This design was run with modified .lib files in place of the original ASAP7 PDK's. Gate delays, capacitances and power were changed (see the excerpt below), so these are not the results of the original ASAP7. The PDK's .lef, .gds and wire RC files are unchanged.

==> src/rtl/bin_to_bcd_seq.sv <==
// Sequential double-dabble binary to packed BCD converter.
// Performs one shift per clock and reports leading-zero flags for display blanking.
module bin_to_bcd_seq #(
    parameter int IN_WIDTH = 16,
    parameter int DIGITS   = 5
) (
    input  logic                  clk,
    input  logic                  reset,
    input  logic                  start,
    input  logic [IN_WIDTH-1:0]   bin,
    output logic                  busy,
    output logic                  done,
    output logic [4*DIGITS-1:0]   bcd,
    output logic                  ovf,
    output logic [DIGITS-1:0]     lead_zero
);

    localparam int BW = 4 * DIGITS;
    localparam int CW = $clog2(IN_WIDTH + 1);

    localparam logic [DIGITS-1:0] LZ_RESET = {{(DIGITS-1){1'b1}}, 1'b0};
    localparam logic [CW-1:0]     LAST_CNT = CW'(IN_WIDTH - 1);

    typedef enum logic [1:0] {
        S_IDLE,
        S_SHIFT,
        S_DONE
    } state_t;

    state_t              state;
    logic [IN_WIDTH-1:0] shreg;
    logic [BW-1:0]       work;
    logic                ovf_acc;
    logic [CW-1:0]       count;

    logic [BW-1:0]       adj;
    logic [BW-1:0]       work_nxt;
    logic [IN_WIDTH-1:0] shreg_nxt;
    logic                ovf_nxt;
    logic [DIGITS-1:0]   lz_nxt;
    logic                zero_above;
    logic                last;

    // Add-3 correction keeps every digit at or below 9 after the doubling shift
    always_comb begin
        adj = work;
        for (int i = 0; i < DIGITS; i++) begin
            if (work[4*i +: 4] >= 4'd5) begin
                adj[4*i +: 4] = work[4*i +: 4] + 4'd3;
            end
        end
        work_nxt  = {adj[BW-2:0], shreg[IN_WIDTH-1]};
        shreg_nxt = {shreg[IN_WIDTH-2:0], 1'b0};
        ovf_nxt   = ovf_acc | adj[BW-1];
        last      = (count == LAST_CNT);
    end

    always_comb begin
        lz_nxt     = '0;
        zero_above = 1'b1;
        for (int i = DIGITS - 1; i >= 1; i--) begin
            zero_above = zero_above & (work_nxt[4*i +: 4] == 4'd0);
            lz_nxt[i]  = zero_above;
        end
    end

    always_ff @(posedge clk) begin
        if (reset) begin
            state     <= S_IDLE;
            shreg     <= '0;
            work      <= '0;
            ovf_acc   <= 1'b0;
            count     <= '0;
            busy      <= 1'b0;
            done      <= 1'b0;
            bcd       <= '0;
            ovf       <= 1'b0;
            lead_zero <= LZ_RESET;
        end else begin
            unique case (state)
                S_IDLE: begin
                    done <= 1'b0;
                    if (start) begin
                        shreg   <= bin;
                        work    <= '0;
                        ovf_acc <= 1'b0;
                        count   <= '0;
                        busy    <= 1'b1;
                        state   <= S_SHIFT;
                    end
                end
                S_SHIFT: begin
                    work    <= work_nxt;
                    shreg   <= shreg_nxt;
                    ovf_acc <= ovf_nxt;
                    count   <= count + CW'(1);
                    if (last) begin
                        bcd       <= work_nxt;
                        ovf       <= ovf_nxt;
                        lead_zero <= lz_nxt;
                        busy      <= 1'b0;
                        done      <= 1'b1;
                        state     <= S_DONE;
                    end
                end
                S_DONE: begin
                    done  <= 1'b0;
                    state <= S_IDLE;
                end
                default: begin
                    busy  <= 1'b0;
                    done  <= 1'b0;
                    state <= S_IDLE;
                end
            endcase
        end
    end

endmodule

==> config.mk <==
export PLATFORM = asap7
export DESIGN_NAME = bin_to_bcd_seq
export DESIGN_NICKNAME = d
export VERILOG_FILES = /design/src/rtl/bin_to_bcd_seq.sv
export SDC_FILE = /design/constraint.sdc
export NUM_CORES = 1
export LEC_CHECK = 0
export BUFFER_PORTS_ARGS = -buffer_cell BUFx2_ASAP7_75t_R
export CAP_MARGIN = 20
export CORE_MARGIN = 1.5
export CORE_UTILIZATION = 50
export CORNER = TC
export CTS_CLUSTER_DIAMETER = 30
export DETAILED_ROUTE_END_ITERATION = 7
export PLACE_DENSITY = 0.74
export SLEW_MARGIN = 0
export SYNTH_ARGS = -nofsm -noshare
export SYNTH_HDL_FRONTEND = slang
export SYNTH_SLANG_ARGS = --single-unit
export TC_NLDM_LIB_FILES = /design/modified/asap7sc7p5t_AO_RVT_TT_nldm_211120.lib /design/modified/asap7sc7p5t_INVBUF_RVT_TT_nldm_220122.lib /design/modified/asap7sc7p5t_OA_RVT_TT_nldm_211120.lib /design/modified/asap7sc7p5t_SIMPLE_RVT_TT_nldm_211120.lib /design/modified/asap7sc7p5t_SEQ_RVT_TT_nldm_220123.lib
==> constraint.sdc <==
# times in ps, capacitances in fF
create_clock -name clk -period 812 [get_ports clk]
set_input_delay 162.4 -clock clk [delete_from_list [all_inputs] [get_ports clk]]
set_output_delay 162.4 -clock clk [all_outputs]
set_load 1 [all_outputs]
==> asap7_excerpts/config.mk <==
# Some lines of asap7/config.mk
# A value set with ?= is a default, which the design's own settings replace.
export DONT_USE_CELLS          = *x1p*_ASAP7* *xp*_ASAP7*
export DONT_USE_CELLS          += SDF* ICG*
export IO_PLACER_H             ?= M4
export IO_PLACER_V             ?= M5
export MIN_ROUTING_LAYER       ?= M2
export MIN_CLK_ROUTING_LAYER   ?= M4
export MAX_ROUTING_LAYER       ?= M7
==> asap7_excerpts/tech.lef <==
# Some lines of asap7/lef/asap7_tech_1x_201209.lef
LAYER M1
  TYPE ROUTING ;
  DIRECTION VERTICAL ;
  PITCH 0.036 ;
  WIDTH 0.018 ;
END M1
LAYER M2
  TYPE ROUTING ;
  DIRECTION HORIZONTAL ;
  WIDTH 0.018 ;
  PITCH 0.045 0.036 ;
END M2
LAYER M3
  TYPE ROUTING ;
  DIRECTION VERTICAL ;
  PITCH 0.036 ;
  WIDTH 0.018 ;
END M3
LAYER M4
  TYPE ROUTING ;
  DIRECTION HORIZONTAL ;
  PITCH 0.048 ;
  WIDTH 0.024 ;
END M4
LAYER M5
  TYPE ROUTING ;
  DIRECTION VERTICAL ;
  PITCH 0.048 ;
  WIDTH 0.024 ;
END M5
LAYER M6
  TYPE ROUTING ;
  DIRECTION HORIZONTAL ;
  PITCH 0.064 ;
  WIDTH 0.032 ;
END M6
LAYER M7
  TYPE ROUTING ;
  DIRECTION VERTICAL ;
  PITCH 0.064 ;
  WIDTH 0.032 ;
  TYPE ROUTING ;
  DIRECTION VERTICAL ;
END M7
# Some lines of asap7/lef/asap7sc7p5t_28_R_1x_220121a.lef
SITE asap7sc7p5t
  CLASS CORE ;
  SIZE 0.054 BY 0.270 ;
END asap7sc7p5t
==> asap7_excerpts/setRC.tcl <==
# Some lines of asap7/setRC.tcl
# kohm/um and fF/um, for estimates until the routed wires are extracted.
set_layer_rc -layer M2 -resistance 4.62311E-02 -capacitance 1.84542E-01
set_layer_rc -layer M3 -resistance 3.63251E-02 -capacitance 1.53955E-01
set_layer_rc -layer M4 -resistance 2.03083E-02 -capacitance 1.89434E-01
set_layer_rc -layer M5 -resistance 1.93005E-02 -capacitance 1.71593E-01
set_layer_rc -layer M6 -resistance 1.18619E-02 -capacitance 1.76146E-01
set_layer_rc -layer M7 -resistance 1.25311E-02 -capacitance 1.47030E-01
set_wire_rc -signal -resistance 3.23151E-02 -capacitance 1.73323E-01
set_wire_rc -clock -resistance 5.13971E-02 -capacitance 1.44549E-01
==> asap7_excerpts/modified/cells.lib <==
/* modified .lib (not the original values) */
/* An excerpt, not the whole library; the values are the modified ones that the flow read. Cells:
   for some kinds of gate, the type with the most total area after synthesis (run 1). Some cells of
   the worst setup path after synthesis (run 1) are included. Delay tables are given for some arcs
   of that path, cut to the rows and columns near its slews and loads. Of an arc's conditions, only
   those that set its delay on the path are kept. Further tables are examples, with their first few
   index points only. Units and nominal conditions, the same in each file, are given once.
   Everything else is left out. */
/* /design/modified/asap7sc7p5t_AO_RVT_TT_nldm_211120.lib (modified) */
library (asap7sc7p5t_AO_RVT_TT_nldm_211120) {
  delay_model : table_lookup;
  capacitive_load_unit (1,ff);
  leakage_power_unit : "1pW";
  time_unit : "1ps";
  voltage_unit : "1V";
  input_threshold_pct_fall : 50;
  input_threshold_pct_rise : 50;
  nom_voltage : 0.7;
  output_threshold_pct_fall : 50;
  output_threshold_pct_rise : 50;
  slew_lower_threshold_pct_fall : 10;
  slew_lower_threshold_pct_rise : 10;
  slew_upper_threshold_pct_fall : 90;
  slew_upper_threshold_pct_rise : 90;
  lu_table_template (delay_template_7x7_x1) {
    variable_1 : input_net_transition;
    variable_2 : total_output_net_capacitance;
  }
  power_lut_template (power_template_7x7_x1) {
    variable_1 : input_transition_time;
    variable_2 : total_output_net_capacitance;
  }
  cell (AO21x1_ASAP7_75t_R) {
    area : 0.08748;
    pin (Y) {
      direction : output;
      function : "(A1 * A2) + (B)";
      timing () {
        related_pin : "B";
        timing_sense : positive_unate;
        timing_type : combinational;
        when : "(!A1 * A2)";
        cell_fall (delay_template_7x7_x1) {
          index_1 ("20, 40");
          index_2 ("1.44, 2.88, 5.76, 11.52");
          values ( \
            "29.584, 35.2253, 45.5881, 65.7025", \
            "34.3204, 40.0533, 50.4685, 70.6061" \
          );
        }
      }
    }
    pin (A1) {
      direction : input;
      capacitance : 0.500422;
    }
    pin (A2) {
      direction : input;
      capacitance : 0.513018;
    }
    pin (B) {
      direction : input;
      capacitance : 0.513663;
    }
  }
  cell (AOI211x1_ASAP7_75t_R) {
    area : 0.17496;
    leakage_power () {
      value : 87.1728;
    }
    pin (Y) {
      direction : output;
      function : "(!A1 * !B * !C) + (!A2 * !B * !C)";
      internal_power () {
        related_pin : "C";
        when : "(!A1 * !A2 * !B)";
        rise_power (power_template_7x7_x1) {
          index_1 ("5, 10");
          index_2 ("0.72, 1.44, 2.88");
          values ( \
            "0.282581, 0.28629, 0.289532", \
            "0.27567, 0.279249, 0.284655" \
          );
        }
      }
    }
    pin (A1) {
      direction : input;
      capacitance : 0.739217;
    }
    pin (A2) {
      direction : input;
      capacitance : 0.814552;
    }
    pin (B) {
      direction : input;
      capacitance : 0.792605;
    }
    pin (C) {
      direction : input;
      capacitance : 0.867771;
    }
  }
}
/* /design/modified/asap7sc7p5t_INVBUF_RVT_TT_nldm_220122.lib (modified) */
library (asap7sc7p5t_INVBUF_RVT_TT_nldm_211120) {
  lu_table_template (delay_template_7x7_x1) {
    variable_1 : input_net_transition;
    variable_2 : total_output_net_capacitance;
  }
  cell (BUFx2_ASAP7_75t_R) {
    area : 0.0729;
    leakage_power () {
      value : 129.605;
    }
    pin (Y) {
      direction : output;
      function : "A";
      timing () {
        related_pin : "A";
        timing_sense : positive_unate;
        timing_type : combinational;
        cell_fall (delay_template_7x7_x1) {
          index_1 ("20, 40");
          index_2 ("2.88, 5.76, 11.52, 23.04");
          values ( \
            "28.9646, 34.5767, 45.1399, 65.5089", \
            "36.0953, 41.8022, 52.2973, 72.5757" \
          );
        }
      }
    }
    pin (A) {
      direction : input;
      capacitance : 0.577021;
    }
  }
  cell (INVx1_ASAP7_75t_R) {
    area : 0.04374;
    leakage_power () {
      value : 31.2069;
    }
    pin (Y) {
      direction : output;
      function : "!A";
      timing () {
        related_pin : "A";
        timing_sense : negative_unate;
        timing_type : combinational;
        cell_rise (delay_template_7x7_x1) {
          index_1 ("5, 10");
          index_2 ("0.72, 1.44, 2.88");
          values ( \
            "7.94322, 11.3174, 17.9118", \
            "10.0043, 13.3583, 19.9098" \
          );
        }
      }
    }
    pin (A) {
      direction : input;
      capacitance : 0.551736;
    }
  }
}
/* /design/modified/asap7sc7p5t_OA_RVT_TT_nldm_211120.lib (modified) */
library (asap7sc7p5t_OA_RVT_TT_nldm_211120) {
  lu_table_template (delay_template_7x7_x1) {
    variable_1 : input_net_transition;
    variable_2 : total_output_net_capacitance;
  }
  power_lut_template (power_template_7x7_x1) {
    variable_1 : input_transition_time;
    variable_2 : total_output_net_capacitance;
  }
  cell (OA211x2_ASAP7_75t_R) {
    area : 0.11664;
    leakage_power () {
      value : 91.8987;
    }
    pin (Y) {
      direction : output;
      function : "(A1 * B * C) + (A2 * B * C)";
      internal_power () {
        related_pin : "C";
        when : "(!A1 * A2 * B)";
        rise_power (power_template_7x7_x1) {
          index_1 ("5, 10, 20");
          index_2 ("1.44, 2.88, 5.76");
          values ( \
            "0.127716, 0.131911, 0.137271", \
            "0.126378, 0.130668, 0.136396", \
            "0.125425, 0.129386, 0.13477" \
          );
        }
      }
    }
    pin (A1) {
      direction : input;
      capacitance : 0.429521;
    }
    pin (A2) {
      direction : input;
      capacitance : 0.454879;
    }
    pin (B) {
      direction : input;
      capacitance : 0.346555;
    }
    pin (C) {
      direction : input;
      capacitance : 0.35592;
    }
  }
  cell (OAI22x1_ASAP7_75t_R) {
    area : 0.1458;
    pin (Y) {
      direction : output;
      function : "(!A1 * !A2) + (!B1 * !B2)";
      timing () {
        related_pin : "A2";
        timing_sense : negative_unate;
        timing_type : combinational;
        when : "(!A1 * B1 * !B2)";
        cell_rise (delay_template_7x7_x1) {
          index_1 ("20, 40, 80");
          index_2 ("0.72, 1.44, 2.88");
          values ( \
            "22.1728, 26.9331, 35.7132", \
            "28.4486, 34.9154, 45.591", \
            "37.4219, 45.7696, 59.9635" \
          );
        }
      }
    }
    pin (A1) {
      direction : input;
      capacitance : 0.941838;
    }
    pin (A2) {
      direction : input;
      capacitance : 1.06322;
    }
    pin (B1) {
      direction : input;
      capacitance : 0.861298;
    }
    pin (B2) {
      direction : input;
      capacitance : 0.987175;
    }
  }
}
/* /design/modified/asap7sc7p5t_SIMPLE_RVT_TT_nldm_211120.lib (modified) */
library (asap7sc7p5t_SIMPLE_RVT_TT_nldm_211120) {
  lu_table_template (delay_template_7x7_x1) {
    variable_1 : input_net_transition;
    variable_2 : total_output_net_capacitance;
  }
  cell (AND2x2_ASAP7_75t_R) {
    area : 0.08748;
    leakage_power () {
      value : 121.327;
    }
    pin (Y) {
      direction : output;
      function : "(A * B)";
      timing () {
        related_pin : "B";
        timing_sense : positive_unate;
        timing_type : combinational;
        cell_fall (delay_template_7x7_x1) {
          index_1 ("5, 10");
          index_2 ("2.88, 5.76");
          values ( \
            "35.8054, 44.388", \
            "38.5714, 47.1493" \
          );
        }
      }
    }
    pin (A) {
      direction : input;
      capacitance : 0.483326;
    }
    pin (B) {
      direction : input;
      capacitance : 0.526322;
    }
  }
  cell (NAND2x1_ASAP7_75t_R) {
    area : 0.08748;
    leakage_power () {
      value : 83.0243;
    }
    pin (Y) {
      direction : output;
      function : "(!A) + (!B)";
      timing () {
        related_pin : "A";
        timing_sense : negative_unate;
        timing_type : combinational;
        cell_rise (delay_template_7x7_x1) {
          index_1 ("5, 10");
          index_2 ("0.72, 1.44");
          values ( \
            "11.5186, 14.8088", \
            "13.4227, 16.8209" \
          );
        }
      }
    }
    pin (A) {
      direction : input;
      capacitance : 0.891165;
    }
    pin (B) {
      direction : input;
      capacitance : 0.891298;
    }
  }
  cell (NOR2x1_ASAP7_75t_R) {
    area : 0.08748;
    leakage_power () {
      value : 103.399;
    }
    pin (Y) {
      direction : output;
      function : "(!A * !B)";
      timing () {
        related_pin : "A";
        timing_sense : negative_unate;
        timing_type : combinational;
        cell_rise (delay_template_7x7_x1) {
          index_1 ("5, 10, 20");
          index_2 ("0.72, 1.44");
          values ( \
            "11.5852, 15.0874", \
            "13.4621, 16.9919", \
            "16.4421, 20.3699" \
          );
        }
      }
    }
    pin (A) {
      direction : input;
      capacitance : 1.1015;
    }
    pin (B) {
      direction : input;
      capacitance : 1.1189;
    }
  }
  cell (OR2x2_ASAP7_75t_R) {
    area : 0.08748;
    leakage_power () {
      value : 168.208;
    }
    pin (Y) {
      direction : output;
      function : "(A) + (B)";
      timing () {
        related_pin : "B";
        timing_sense : positive_unate;
        timing_type : combinational;
        cell_fall (delay_template_7x7_x1) {
          index_1 ("10, 20, 40");
          index_2 ("1.44, 2.88, 5.76");
          values ( \
            "33.2562, 37.981, 45.8393", \
            "37.7039, 42.4296, 50.2945", \
            "45.9072, 50.7038, 58.6087" \
          );
        }
      }
    }
    pin (A) {
      direction : input;
      capacitance : 0.597926;
    }
    pin (B) {
      direction : input;
      capacitance : 0.614502;
    }
  }
  cell (TIELOx1_ASAP7_75t_R) {
    area : 0.04374;
    leakage_power () {
      value : 1.17547;
    }
    pin (L) {
      direction : output;
      function : "0";
    }
  }
  cell (XNOR2x2_ASAP7_75t_R) {
    area : 0.16038;
    leakage_power () {
      value : 165.576;
    }
    pin (Y) {
      direction : output;
      function : "(A * B) + (!A * !B)";
      timing () {
        related_pin : "A";
        timing_sense : positive_unate;
        timing_type : combinational;
        when : "B";
        cell_rise (delay_template_7x7_x1) {
          index_1 ("5, 10");
          index_2 ("1.44, 2.88, 5.76");
          values ( \
            "28.6004, 33.4272, 41.7162", \
            "30.1084, 34.9345, 43.2252" \
          );
        }
      }
    }
    pin (A) {
      direction : input;
      capacitance : 0.943475;
    }
    pin (B) {
      direction : input;
      capacitance : 0.912138;
    }
  }
}
/* /design/modified/asap7sc7p5t_SEQ_RVT_TT_nldm_220123.lib (modified) */
library (asap7sc7p5t_SEQ_RVT_TT_nldm_220123) {
  lu_table_template (delay_template_7x7) {
    variable_1 : input_net_transition;
    variable_2 : total_output_net_capacitance;
  }
  power_lut_template (passive_power_template_7x1) {
    variable_1 : input_transition_time;
  }
  cell (DFFHQNx1_ASAP7_75t_R) {
    area : 0.2916;
    leakage_power () {
      value : 229.737;
    }
    pin (QN) {
      direction : output;
      function : "IQN";
      timing () {
        related_pin : "CLK";
        timing_sense : non_unate;
        timing_type : rising_edge;
        cell_rise (delay_template_7x7) {
          index_1 ("5, 10, 20");
          index_2 ("0.72, 1.44, 2.88");
          values ( \
            "47.3545, 52.2761, 60.2918", \
            "49.0974, 54.0246, 62.0421", \
            "52.3883, 57.3169, 65.3335" \
          );
        }
      }
    }
    pin (CLK) {
      direction : input;
      capacitance : 0.621904;
      internal_power () {
        when : "(!D * !QN)";
        fall_power (passive_power_template_7x1) {
          index_1 ("5, 10, 20");
          values ( \
            "0.717296, 0.713006, 0.705632" \
          );
        }
      }
    }
    pin (D) {
      direction : input;
      capacitance : 0.732057;
    }
    ff (IQN,IQNN) {
      clocked_on : "CLK";
      next_state : "!D";
    }
  }
}
# results with the modified .lib
# Use of the excerpt's cells after synthesis (run 1)
[synth_cell_usage] lib_cell="DFFHQNx1" n=71 area_um2=20.704
[synth_cell_usage] lib_cell="OA211x2" n=34 area_um2=3.966
[synth_cell_usage] lib_cell="AOI211x1" n=21 area_um2=3.674
[synth_cell_usage] lib_cell="NAND2x1" n=42 area_um2=3.674
[synth_cell_usage] lib_cell="OAI22x1" n=21 area_um2=3.062
[synth_cell_usage] lib_cell="BUFx2" n=37 area_um2=2.697
[synth_cell_usage] lib_cell="AO21x1" n=28 area_um2=2.449
[synth_cell_usage] lib_cell="INVx1" n=43 area_um2=1.881
[synth_cell_usage] lib_cell="XNOR2x2" n=5 area_um2=0.802
[synth_cell_usage] lib_cell="NOR2x1" n=9 area_um2=0.787
[synth_cell_usage] lib_cell="AND2x2" n=6 area_um2=0.525
[synth_cell_usage] lib_cell="OR2x2" n=5 area_um2=0.437
[synth_cell_usage] lib_cell="TIELOx1" n=1 area_um2=0.044
[synth_cell_usage] lib_cell="types not in the excerpt (15)" n=46 area_um2=5.468
[synth_cell_usage] lib_cell="total" n=369 area_um2=50.170

# Slew, load and delay along the worst setup path after synthesis (run 1)
# Ideal clock, no wire load.
[synth_path_start] path_kind="input to register" port_arrival_ps=162.4
[synth_path_arcs] lib_cell="AND2x2" pins="B to Y" edges="fall to fall" input_transition_ps=0.0 output_load_fF=3.14 arc_delay_ps=33.8
[synth_path_arcs] lib_cell="AO21x1" pins="B to Y" edges="fall to fall" input_transition_ps=25.4 output_load_fF=3.32 arc_delay_ps=38.1
[synth_path_arcs] lib_cell="OR2x2" pins="B to Y" edges="fall to fall" input_transition_ps=28.8 output_load_fF=3.85 arc_delay_ps=48.7
[synth_path_arcs] lib_cell="BUFx2" pins="A to Y" edges="fall to fall" input_transition_ps=26.8 output_load_fF=10.62 arc_delay_ps=45.9
[synth_path_arcs] lib_cell="OAI22x1" pins="A2 to Y" edges="fall to rise" input_transition_ps=42.8 output_load_fF=0.73 arc_delay_ps=29.2
[synth_capture] t_arrival_ps=358.2 required_ps=794.3 path_slack_ps=436.1

# results with the modified .lib
==> out/metrics.csv, run 1 <==
stage;metric;value;unit
run_status;outcome;finished, final reports clean;
timing;final hold viol count;0;
clock_network;htree depth;3;
floorplanning;die area;169.4;sq um
setup_path;CP Buf/Inv Count;3;
finish;register area;20.70;sq um
yosys;top post-synthesis cells by area;DFFHQNx1, OA211x2, AOI211x1;
yosys;Netlist Area Pre-Place;50.17;sq um
global_route;Total GRT Usage;0.05962;
finish;commonest non-fill, non-tap cell in the layout;DFFHQNx1;
timing;Final Max Slew Viols;0;
clock_network;clk sinks;71;
timing;Clock Skew;8.049;ps
setup_path;crit path capture type;flop;
finish;most frequent cells in the layout;DFFHQNx1, BUFx2, INVx1, NAND2x1, OA211x2;
yosys;Syn Nets;388;
hold_path;Worst Hold Class;reg -> reg;
clock_network;clk slew on worst S/H paths;50;ps
clock_network;PostCTS Resize Cnt;0;
placement;PortBufs;45;
clock_network;CTS tree;built;
yosys;cell taking the most area after synthesis;DFFHQNx1;
finish;# diodes;0;
power_and_ir_drop;pwr dens;4328;nW/um^2
setup_path;CP delay by family, top;buffers and inverters;
timing;# setup viols final;0;
placement;Setup Slack @ Placement;205.2;ps
setup_path;CP Cell Sequence;BUFx2 > INVx1 > NAND2x1 > BUFx3 > AO21x1 > OAI21x1;
timing;Final TNS setup;0;ps
setup_path;startpoint types;input pin;
clock_network;Num CTS Buffers;9;
clock_network;post-CTS setup buffers;0;
timing;min Tclk post-route;523.8;ps
global_route;gr ovfl total;0;
timing;RSZ-0062 raised after global routing;false;
detailed_routing;router iterations before antenna repair;3;
detailed_routing;routed wire length;802;um
yosys;syn avg cell area;0.1360;sq um
finish;ratio of cells with drive above 1 in the final layout;0.3426;
detailed_routing;remaining antenna violation count after routing;0;
floorplanning;core area;97.10;sq um
finish;Multi-input gate area;24.76;sq um
power_and_ir_drop;total power;0.0002367;W
setup_path;Worst EP required;884;ps
yosys;Yosys top cell area share;0.4127;
yosys;Yosys reg bits;71;
setup_path;Arrival @ worst endpoint;596;ps
floorplanning;# IOs;47;
clock_network;Hold-fix buffers, CTS;0;
finish;Util after Layout;0.5634;
clock_network;insertion delay of the later-clocked pin in the worst-skew pair;75;ps
timing;Worst slew margin;0.3633;
placement;GPL Wtd Cong;0.5087;
detailed_routing;routed vias/inst;6.830;
floorplanning;die width;13.02;um
floorplanning;die height;13.02;um
finish;Layout area overhead;9.038;%
timing;final worst-path cycle share;0.6450;
clock_network;clock root cell;BUFx2;
timing;fmax;1909;MHz
power_and_ir_drop;Pleak;41.84;nW
power_and_ir_drop;VDD IR max;1.351;mV
floorplanning;Initial Utilization;0.5167;
timing;Worst-Margin Slew;203.7;ps
floorplanning;row count;36;
setup_path;crit-path max cell delay;137;ps
global_route;largest net degree at the start of global routing;39;
run;Max-Cap Viols;0;
detailed_routing;First DRT Iteration DRCs;85;
global_route;first-pass GRT wire length;1334;um
yosys;total number of yosys warnings;1;
timing;PnR worst setup slack;288.2;ps
finish;Nets;408;
yosys;synth unique cells;28;
setup_path;kind of critical path;in -> reg;
detailed_routing;via count;3183;
detailed_routing;# DRC;0;
timing;Fin Hold WS;49.91;ps
setup_path;Worst path slowest cell;NAND2x1;
finish;fill cell count;503;
setup_path;worst-path fanout max;29;
clock_network;clk buf depth;2;
detailed_routing;wire length per cell;1.721;um
yosys;Mapped Cells;369;
global_route;vias in the first global route;2901;
yosys;Seq/Total Area, Yosys;0.4127;
placement;dpl hpwl;584.6;um
==> through the flow <==
stage | instance area [sq um] | std cells
after detailed placement | 52.94 | 450
after global placement | 52.94 | 450
after floorplan | 50.17 | 369
final | 54.70 | 466
after CTS | 54.70 | 466
after global routing | 54.70 | 466
==> path summary, 6_finish.rpt <==
path	from	slack [ps]	depth (start not counted)	endpoint
worst max-delay path	reset	288	6	ovf_acc$_SDFFE_PP0P_
worst min-delay path	shreg[3]$_SDFFE_PP0P_	50	1	shreg[4]$_SDFFE_PP0P_
worst max register to register	state[1]$_SDFFE_PP0P_	332	5	count[1]$_SDFFE_PP0P_
worst min register to register	shreg[3]$_SDFFE_PP0P_	50	1	shreg[4]$_SDFFE_PP0P_
==> flip-flops by register name, indices dropped and copies added, names as in the netlist <==
signal,cells
bcd,20
busy,1
count,5
done,1
lead_zero,4
ovf,1
ovf_acc,1
shreg,16
state,2
work,20
==> worst reg2reg max path, stage by stage, from the launching register on <==
cell      delay, ps
DFFHQNx1         90
AND2x2          128
AO21x1           54
OR2x2           112
OAI21x1          43
OA21x2           53
==> final cells by class <==
type,instances,area share
Tie cell,1,0.0007996
Sequential cell,71,0.3785
Clock inverter,3,0.006397
Inverter,43,0.03438
Tap cell,72,0.03838
Timing Repair Buffer,47,0.06317
Clock buffer,13,0.02585
Multi-Input combinational cell,216,0.4526
==> cells by family after synthesis <==
group | Yosys count | share of synthesized area
DFF | 71 | 0.4127
AOI/OAI and AO/OA | 133 | 0.3278
other | 1 | 0.0008718
buffers and inverters | 81 | 0.09300
and+or+nand+nor | 78 | 0.1497
xor gates and xnor gates | 5 | 0.01598
==> report_power, final <==
group / leakage (nW) / total [W] / internal [W] / switching [W]
sequential: 15.6 / 0.000137 / 0.000134 / 0.00000312
clock: 1.93 / 0.0000828 / 0.0000362 / 0.0000466
combinational: 24.3 / 0.0000172 / 0.00000769 / 0.00000946
==> layer usage <==
metal | vias up | global-route usage | wire (um)
M4 | 30 | 0.02406 | 63
M5 | 0 | 0.02008 | 24
M1 | 1303 | - | -
M3 | 128 | 0.1105 | 364
M6 | 0 | 0 | 0
M2 | 1722 | 0.1380 | 349
M7 | - | 0 | 0
==> synth_stat cells <==
cell and count:
DFFHQNx1 71, INVx1 43, NAND2x1 42, BUFx2 37, OA211x2 34, AO21x1 28
AOI211x1 21, OAI22x1 21, OA21x2 18, NOR2x1 9, AND2x2 6, AND3x1 6
OAI21x1 5, OR2x2 5, XNOR2x2 5, NAND3x1 3, AND4x1 2, AOI21x1 2
OR3x1 2, AND5x1 1, AND5x2 1, AO221x1 1, AO31x2 1, AO32x1 1
BUFx3 1, NOR3x2 1, OA22x2 1, TIELOx1 1
Power figures use the tool's default switching activity.
==> run 2, diff against run 1 <==
==> constraint.sdc (replaced) <==
# times in ps, capacitances in fF
create_clock -name clk -period 530 [get_ports clk]
set_input_delay 106 -clock clk [delete_from_list [all_inputs] [get_ports clk]]
set_output_delay 106 -clock clk [all_outputs]
set_load 1 [all_outputs]
# results with the modified .lib
==> out/metrics.csv, run 2 (synthesis results as in run 1) <==
stage;metric;value;unit;change
floorplanning;core area;97.10;sq um;unchanged
setup_path;r2r setup slk;140;ps;-192 ps
timing;final worst-path cycle share;0.7360;;
detailed_routing;routed wire length;824;um;+2.7%
clock_network;htree depth;3;;unchanged
timing;fmax;2564;MHz;
detailed_routing;wire length per cell;1.753;um;+1.9%
clock_network;PostCTS Resize Cnt;0;;unchanged
detailed_routing;WL M4;77;um;+22%
finish;# diodes;0;;unchanged
clock_network;insertion delay of the later-clocked pin in the worst-skew pair;74;ps;about the same
global_route;first-pass GRT wire length;1367;um;+2.5%
global_route;vias in the first global route;2940;;+1.3%
detailed_routing;M2 wire length;340;um;-2.6%
clock_network;clk buf depth;2;;unchanged
placement;PortBufs;45;;unchanged
floorplanning;die width;13.02;um;unchanged
floorplanning;die height;13.02;um;unchanged
setup_path;CP delay by family, top;simple AND/OR/NAND/NOR gates;;
run_status;outcome;finished, final reports clean;;
timing;Final TNS setup;0;ps;unchanged
clock_network;clk slew on worst S/H paths;48;ps;-2 ps
finish;Layout area overhead;9.590;%;
hold_path;HP Start;shreg[3]$_SDFFE_PP0P_;;
detailed_routing;# DRC;0;;unchanged
power_and_ir_drop;Reg power frac;0.579;;about the same
setup_path;Worst R2R End;lead_zero[4]$_SDFFE_PP1P_;;
finish;ratio of cells with drive above 1 in the final layout;0.3492;;+0.006607
detailed_routing;via count;3218;;+1.1%
hold_path;Worst Hold Class;reg -> reg;;
floorplanning;row count;36;;unchanged
floorplanning;# IOs;47;;unchanged
timing;Worst-Margin Slew;184.7;ps;-19.06 ps
clock_network;clk sinks;71;;unchanged
clock_network;clock root cell;BUFx2;;
detailed_routing;remaining antenna violation count after routing;0;;unchanged
setup_path;Critical Path Source;count[0]$_SDFFE_PP0P_;;
setup_path;RR Startpoint;count[0]$_SDFFE_PP0P_;;
setup_path;R2R cell count;5;;unchanged
setup_path;Worst EP required;590;ps;-294 ps
timing;Worst slew margin;0.4229;;+0.05955
finish;fill cell count;505;;+0.40%
timing;Fin Hold WS;52.08;ps;+2.168 ps
setup_path;CP Cell Sequence;NOR3x2 > AND5x2 > OA211x2 > AND4x1 > OR2x2;;
run;Max-Cap Viols;0;;unchanged
setup_path;crit-path max cell delay;89;ps;-48 ps
hold_path;worst hold path stage count;1;;unchanged
finish;Util after Layout;0.5662;;+0.002853
setup_path;crit path capture type;flop;;
timing;final hold viol count;0;;unchanged
global_route;largest net degree at the start of global routing;39;;unchanged
timing;Final Max Slew Viols;0;;unchanged
timing;# setup viols final;0;;unchanged
placement;GPL Wtd Cong;0.5356;;+5.3%
detailed_routing;First DRT Iteration DRCs;132;;+55%
power_and_ir_drop;VDD IR max;2.181;mV;+61%
hold_path;WHS Endpoint;shreg[4]$_SDFFE_PP0P_;;
detailed_routing;DR top layer;M5;;
detailed_routing;routed vias/inst;6.847;;+0.24%
finish;Nets;412;;+0.98%
setup_path;Worst path slowest cell;DFFHQNx1;;
setup_path;worst-path fanout max;6;;-79%
finish;commonest non-fill, non-tap cell in the layout;DFFHQNx1;;
power_and_ir_drop;Sw Pwr;0.00008766;W;+48%
power_and_ir_drop;total power;0.0003624;W;+53%
timing;RSZ-0062 raised after global routing;false;;
detailed_routing;router iterations before antenna repair;2;;-1
placement;dpl hpwl;586.3;um;+0.29%
setup_path;CP Buf/Inv Count;0;;-3
detailed_routing;M3 wire len;378;um;+3.8%
setup_path;Arrival @ worst endpoint;450;ps;-146 ps
floorplanning;Initial Utilization;0.5167;;unchanged
setup_path;kind of critical path;reg -> reg;;
timing;Clock Skew;7.075;ps;-0.9741 ps
power_and_ir_drop;combinational power share;0.074;;about the same
clock_network;Hold-fix buffers, CTS;0;;unchanged
clock_network;Num CTS Buffers;9;;unchanged
power_and_ir_drop;pwr dens;6591;nW/um^2;+52%
power_and_ir_drop;Pleak;42.24;nW;+0.96%
finish;Top Registers;bcd: 20 flops, work: 20 flops, shreg: 16 flops;;
power_and_ir_drop;switching part of the total;0.2419;;-0.008079
clock_network;CTS tree;built;;
global_route;Total GRT Usage;0.06157;;+0.001953
power_and_ir_drop;Cell Int Power;0.0002747;W;+55%
clock_network;post-CTS setup buffers;0;;unchanged
global_route;gr ovfl total;0;;unchanged
setup_path;startpoint types;flop;;
floorplanning;die area;169.4;sq um;unchanged
timing;min Tclk post-route;390.1;ps;
finish;most frequent cells in the layout;DFFHQNx1, BUFx2, INVx1, NAND2x1, OA211x2;;
power_and_ir_drop;Clk pwr share;0.347;;-0.003
==> run 2: cell count changes in the layout (fill, tap and decap cells not counted), sizes merged <==
cell,before,now
BUF,60,65
INV,46,45
==> run 2: metrics by stage <==
stage                     setup slack, ps  instances  area [sq um]
final                               139.9        470         54.98
after global routing                127.6        470         54.98
after CTS                           140.4        470         54.98
after detailed placement            118.8        454         53.29
after global placement              123.7        454         53.29
after floorplan                     158.8        369         50.17
==> run 2: per-layer routing <==
| metal | up-vias | GRT usage |
|---|---|---|
| M1 | 1311 | - |
| M2 | 1731 | 0.1416 |
| M3 | 144 | 0.1129 |
| M4 | 32 | 0.02644 |
| M5 | 0 | 0.02180 |
| M6 | 0 | 0 |
| M7 | - | 0 |
==> run 2: area by class of cell <==
cell class	count	area, sq um	share of cell area
tap	72	2.100	0.03819
sequential	71	20.70	0.3766
multi-input combinational	216	24.76	0.4503
clock buffer	14	1.516	0.02758
inverter	43	1.881	0.03421
tie	1	0.04374	0.0007955
timing repair buffer	51	3.805	0.06921
clock inverter	2	0.1750	0.003182
==> run 2: how the worst max path moves through the flow <==
| stage | end | slack, ps | cells past startpoint |
|---|---|---|---|
| global route | lead_zero[4]$_SDFFE_PP1P_ | 128 | 5 |
| detailed placement | count[1]$_SDFFE_PP0P_ | 119 | 6 |
| global placement | count[1]$_SDFFE_PP0P_ | 124 | 6 |
| floorplan | lead_zero[2]$_SDFFE_PP1P_ | 159 | 6 |
| finish | lead_zero[4]$_SDFFE_PP1P_ | 140 | 5 |
| CTS | lead_zero[4]$_SDFFE_PP1P_ | 140 | 5 |
==> run 2: power by group through the flow <==
stage	registers (W)	logic, W	clock network, W
after global placement	0.000219	0.0000267	0
after detailed placement	0.000219	0.0000270	0
after CTS	0.000210	0.0000270	0.000127
after floorplan	0.000218	0.0000227	0
final	0.000210	0.0000269	0.000126
after global routing	0.000210	0.0000283	0.000132
==> run 3, diff against run 2 <==
--- a/config.mk
+++ b/config.mk
@@ -5,6 +5,7 @@
 export SDC_FILE = /design/constraint.sdc
 export NUM_CORES = 1
 export LEC_CHECK = 0
+export ABC_AREA = 1
 export BUFFER_PORTS_ARGS = -buffer_cell BUFx2_ASAP7_75t_R
 export CAP_MARGIN = 20
 export CORE_MARGIN = 1.5
==> constraint.sdc (replaced) <==
# times in ps, capacitances in fF
create_clock -name clk -period 381 [get_ports clk]
set_input_delay 76.2 -clock clk [delete_from_list [all_inputs] [get_ports clk]]
set_output_delay 76.2 -clock clk [all_outputs]
set_load 1 [all_outputs]
# results with the modified .lib
==> out/metrics.csv, run 3 <==
stage;metric;value;unit;change
run;Max-Cap Viols;0;;unchanged
detailed_routing;# DRC;0;;unchanged
yosys;Yosys reg bits;71;;unchanged
clock_network;Num CTS Buffers;9;;unchanged
clock_network;clk buf depth;2;;unchanged
clock_network;Hold-fix buffers, CTS;0;;unchanged
setup_path;Worst path slowest cell;DFFHQNx1;;
power_and_ir_drop;pwr dens;8850;nW/um^2;+34%
finish;final instance area;57.26;sq um;+4.1%
finish;Top Registers;bcd: 20 flops, work: 20 flops, shreg: 16 flops;;
global_route;first-pass GRT wire length;1435;um;+5.0%
yosys;Yosys top cell area share;0.3955;;-0.01713
yosys;Netlist Area Pre-Place;52.34;sq um;+4.3%
yosys;synth unique cells;34;;+21%
yosys;Seq/Total Area, Yosys;0.3955;;-0.01713
timing;Fin Hold WS;20.88;ps;-31.20 ps
timing;Worst-Margin Slew;114.9;ps;-69.78 ps
setup_path;crit path capture type;flop;;
finish;ratio of cells with drive above 1 in the final layout;0.2289;;-0.1204
setup_path;Worst EP required;439;ps;-151 ps
placement;Post-DP Area;55.37;sq um;+3.9%
clock_network;clk sinks;71;;unchanged
finish;register area;20.70;sq um;unchanged
detailed_routing;router iterations before antenna repair;3;;+1
yosys;Post-synth ARST share;0;;unchanged
setup_path;RR Startpoint;state[1]$_SDFFE_PP0P_;;
setup_path;r2r setup slk;56;ps;-84 ps
global_route;M2 Use GR;0.1352;;-0.006370
timing;min Tclk post-route;324.8;ps;-65.22 ps
floorplanning;core area;102.0;sq um;+5.0%
global_route;vias in the first global route;3193;;+8.6%
detailed_routing;First DRT Iteration DRCs;61;;-54%
finish;Non-Filler Instances;524;;+11%
yosys;Syn Nets;437;;+13%
yosys;Main synth FF type;DFFHQNx1;;
timing;Worst slew margin;0.6410;;+0.2181
floorplanning;die height;13.23;um;+1.7%
floorplanning;row count;37;;+2.8%
clock_network;post-CTS setup buffers;0;;unchanged
floorplanning;die area;175.1;sq um;+3.3%
setup_path;Arrival @ worst endpoint;383;ps;-68 ps
timing;final hold viol count;0;;unchanged
setup_path;crit-path max cell delay;77;ps;-12 ps
setup_path;most numerous cell on the critical path;NAND2x2;;
yosys;synth cell count leaders;INVx1, DFFHQNx1, NOR2x1;;
detailed_routing;remaining antenna violation count after routing;0;;unchanged
hold_path;worst hold path stage count;3;;+2
placement;dpl hpwl;631.7;um;+7.7%
setup_path;CP Buf/Inv Count;2;;+2
clock_network;insertion delay of the later-clocked pin in the worst-skew pair;76;ps;about the same
timing;Final Max Slew Viols;0;;unchanged
hold_path;HP Start;bin[14];;
finish;most frequent cells in the layout;INVx1, DFFHQNx1, BUFx2, NOR2x1, AO21x1;;
timing;Final TNS setup;0;ps;unchanged
placement;Placed Cells incl. Taps;508;;+12%
detailed_routing;routed vias/inst;6.319;;-7.7%
global_route;Total GRT Usage;0.06112;;-0.0004464
global_route;M4 Use GR;0.02675;;+0.0003087
floorplanning;Initial Utilization;0.5134;;-0.003300
global_route;gr ovfl total;0;;unchanged
clock_network;clock root cell;BUFx2;;
finish;Layout area overhead;9.388;%;
global_route;Most Crowded Layer GR;M2;;
global_route;largest net degree at the start of global routing;28;;-28%
power_and_ir_drop;total power;0.0005067;W;+40%
setup_path;startpoint types;flop;;
setup_path;worst-path fanout max;17;;+11
hold_path;Worst Hold Class;in -> reg;;
finish;# diodes;0;;unchanged
setup_path;kind of critical path;reg -> reg;;
clock_network;PostCTS Resize Cnt;0;;unchanged
hold_path;WHS Endpoint;shreg[14]$_SDFFE_PP0P_;;
timing;fmax;3078;MHz;+20%
clock_network;htree depth;3;;unchanged
setup_path;R2R cell count;6;;+1
timing;final worst-path cycle share;0.8526;;+0.1166
setup_path;CP delay by family, top;simple AND/OR/NAND/NOR gates;;
yosys;top-count cell post-synth;INVx1;;
run_status;outcome;finished, final reports clean;;
clock_network;CTS tree;built;;
setup_path;Worst R2R End;bcd[6]$_SDFFE_PP0P_;;
yosys;Mapped Cells;418;;+13%
finish;Multi-input gate area;24.09;sq um;-2.7%
finish;commonest non-fill, non-tap cell in the layout;INVx1;;
placement;GPL Wtd Cong;0.5206;;-2.8%
yosys;top post-synthesis cells by area;DFFHQNx1, INVx1, NOR2x1;;
timing;Clock Skew;7.543;ps;+0.4680 ps
global_route;M3 usage;0.1122;;-0.0006966
power_and_ir_drop;Pleak;47.79;nW;+13%
detailed_routing;routed wire length;846;um;+2.7%
setup_path;CP Cell Sequence;NAND2x2 > INVx2 > NAND2x2 > BUFx6f > NOR2x1 > AOI211x1;;
detailed_routing;wire length per cell;1.615;um;-7.9%
floorplanning;die width;13.23;um;+1.7%
timing;# setup viols final;0;;unchanged
floorplanning;# IOs;47;;unchanged
clock_network;clk slew on worst S/H paths;44;ps;-4 ps
power_and_ir_drop;VDD IR max;3.327;mV;+53%
detailed_routing;via count;3311;;+2.9%
yosys;syn avg cell area;0.1252;sq um;-7.9%
yosys;cell taking the most area after synthesis;DFFHQNx1;;
finish;fill cell count;541;;+7.1%
yosys;total number of yosys warnings;1;;unchanged
placement;PortBufs;45;;unchanged
timing;RSZ-0062 raised after global routing;false;;
finish;Nets;464;;+13%
run 3: layout make-up:
type / count / share of cell area
timing repair buffer: 52 / 0.07003
tie: 1 / 0.0007639
inverter: 98 / 0.07639
clock inverter: 1 / 0.001528
multi-input combinational: 212 / 0.4207
tap: 74 / 0.03769
sequential: 71 / 0.3616
clock buffer: 15 / 0.03132
run 3: power breakdown:
| part | switching (W) | internal [W] | leakage, nW |
|---|---|---|---|
| logic | 0.0000176 | 0.0000144 | 29.9 |
| clock network | 0.0000935 | 0.0000975 | 2.23 |
| registers | 0.00000364 | 0.000280 | 15.6 |
run 3: kinds of logic after synthesis:
kind of cell | Yosys count | share of synthesized area
compound gates | 124 | 0.2844
other cells | 1 | 0.0008357
xor+xnor | 9 | 0.02758
simple gates | 79 | 0.1482
flops | 71 | 0.3955
buf+inv | 134 | 0.1435
run 3: layer usage:
| metal | vias up | wire length [um] |
|---|---|---|
| M3 | 132 | 384 |
| M2 | 1759 | 348 |
| M6 | 0 | 0 |
| M4 | 40 | 75 |
| M5 | 0 | 38 |
| M1 | 1380 | - |
| M7 | - | 0 |
run 3: through the flow:
| step | setup WS [ps] | util |
|---|---|---|
| 2_1_floorplan | 112.2 | - |
| 3_3_place_gp | 67.26 | 0.5431 |
| 3_5_place_dp | 59.61 | 0.5431 |
| 4_1_cts | 53.68 | 0.5616 |
| 5_1_grt | 42.37 | 0.5616 |
| 6_report | 56.16 | 0.5616 |
run 3: worst min-delay path: stages:
cell	delay, ps
BUFx2	17
AOI21x1	12
AOI21x1	10
run 3: how the worst max path moves through the flow:
stage / from / endpoint / slack [ps] / cells after the start
finish: state[1]$_SDFFE_PP0P_ / bcd[6]$_SDFFE_PP0P_ / 56 / 6
global route: state[1]$_SDFFE_PP0P_ / bcd[3]$_SDFFE_PP0P_ / 42 / 6
CTS: state[1]$_SDFFE_PP0P_ / bcd[6]$_SDFFE_PP0P_ / 54 / 6
detailed placement: state[1]$_SDFFE_PP0P_ / bcd[19]$_SDFFE_PP0P_ / 60 / 5
global placement: state[1]$_SDFFE_PP0P_ / bcd[19]$_SDFFE_PP0P_ / 67 / 5
floorplan: work[13]$_SDFFE_PP0P_ / lead_zero[1]$_SDFFE_PP1P_ / 112 / 6
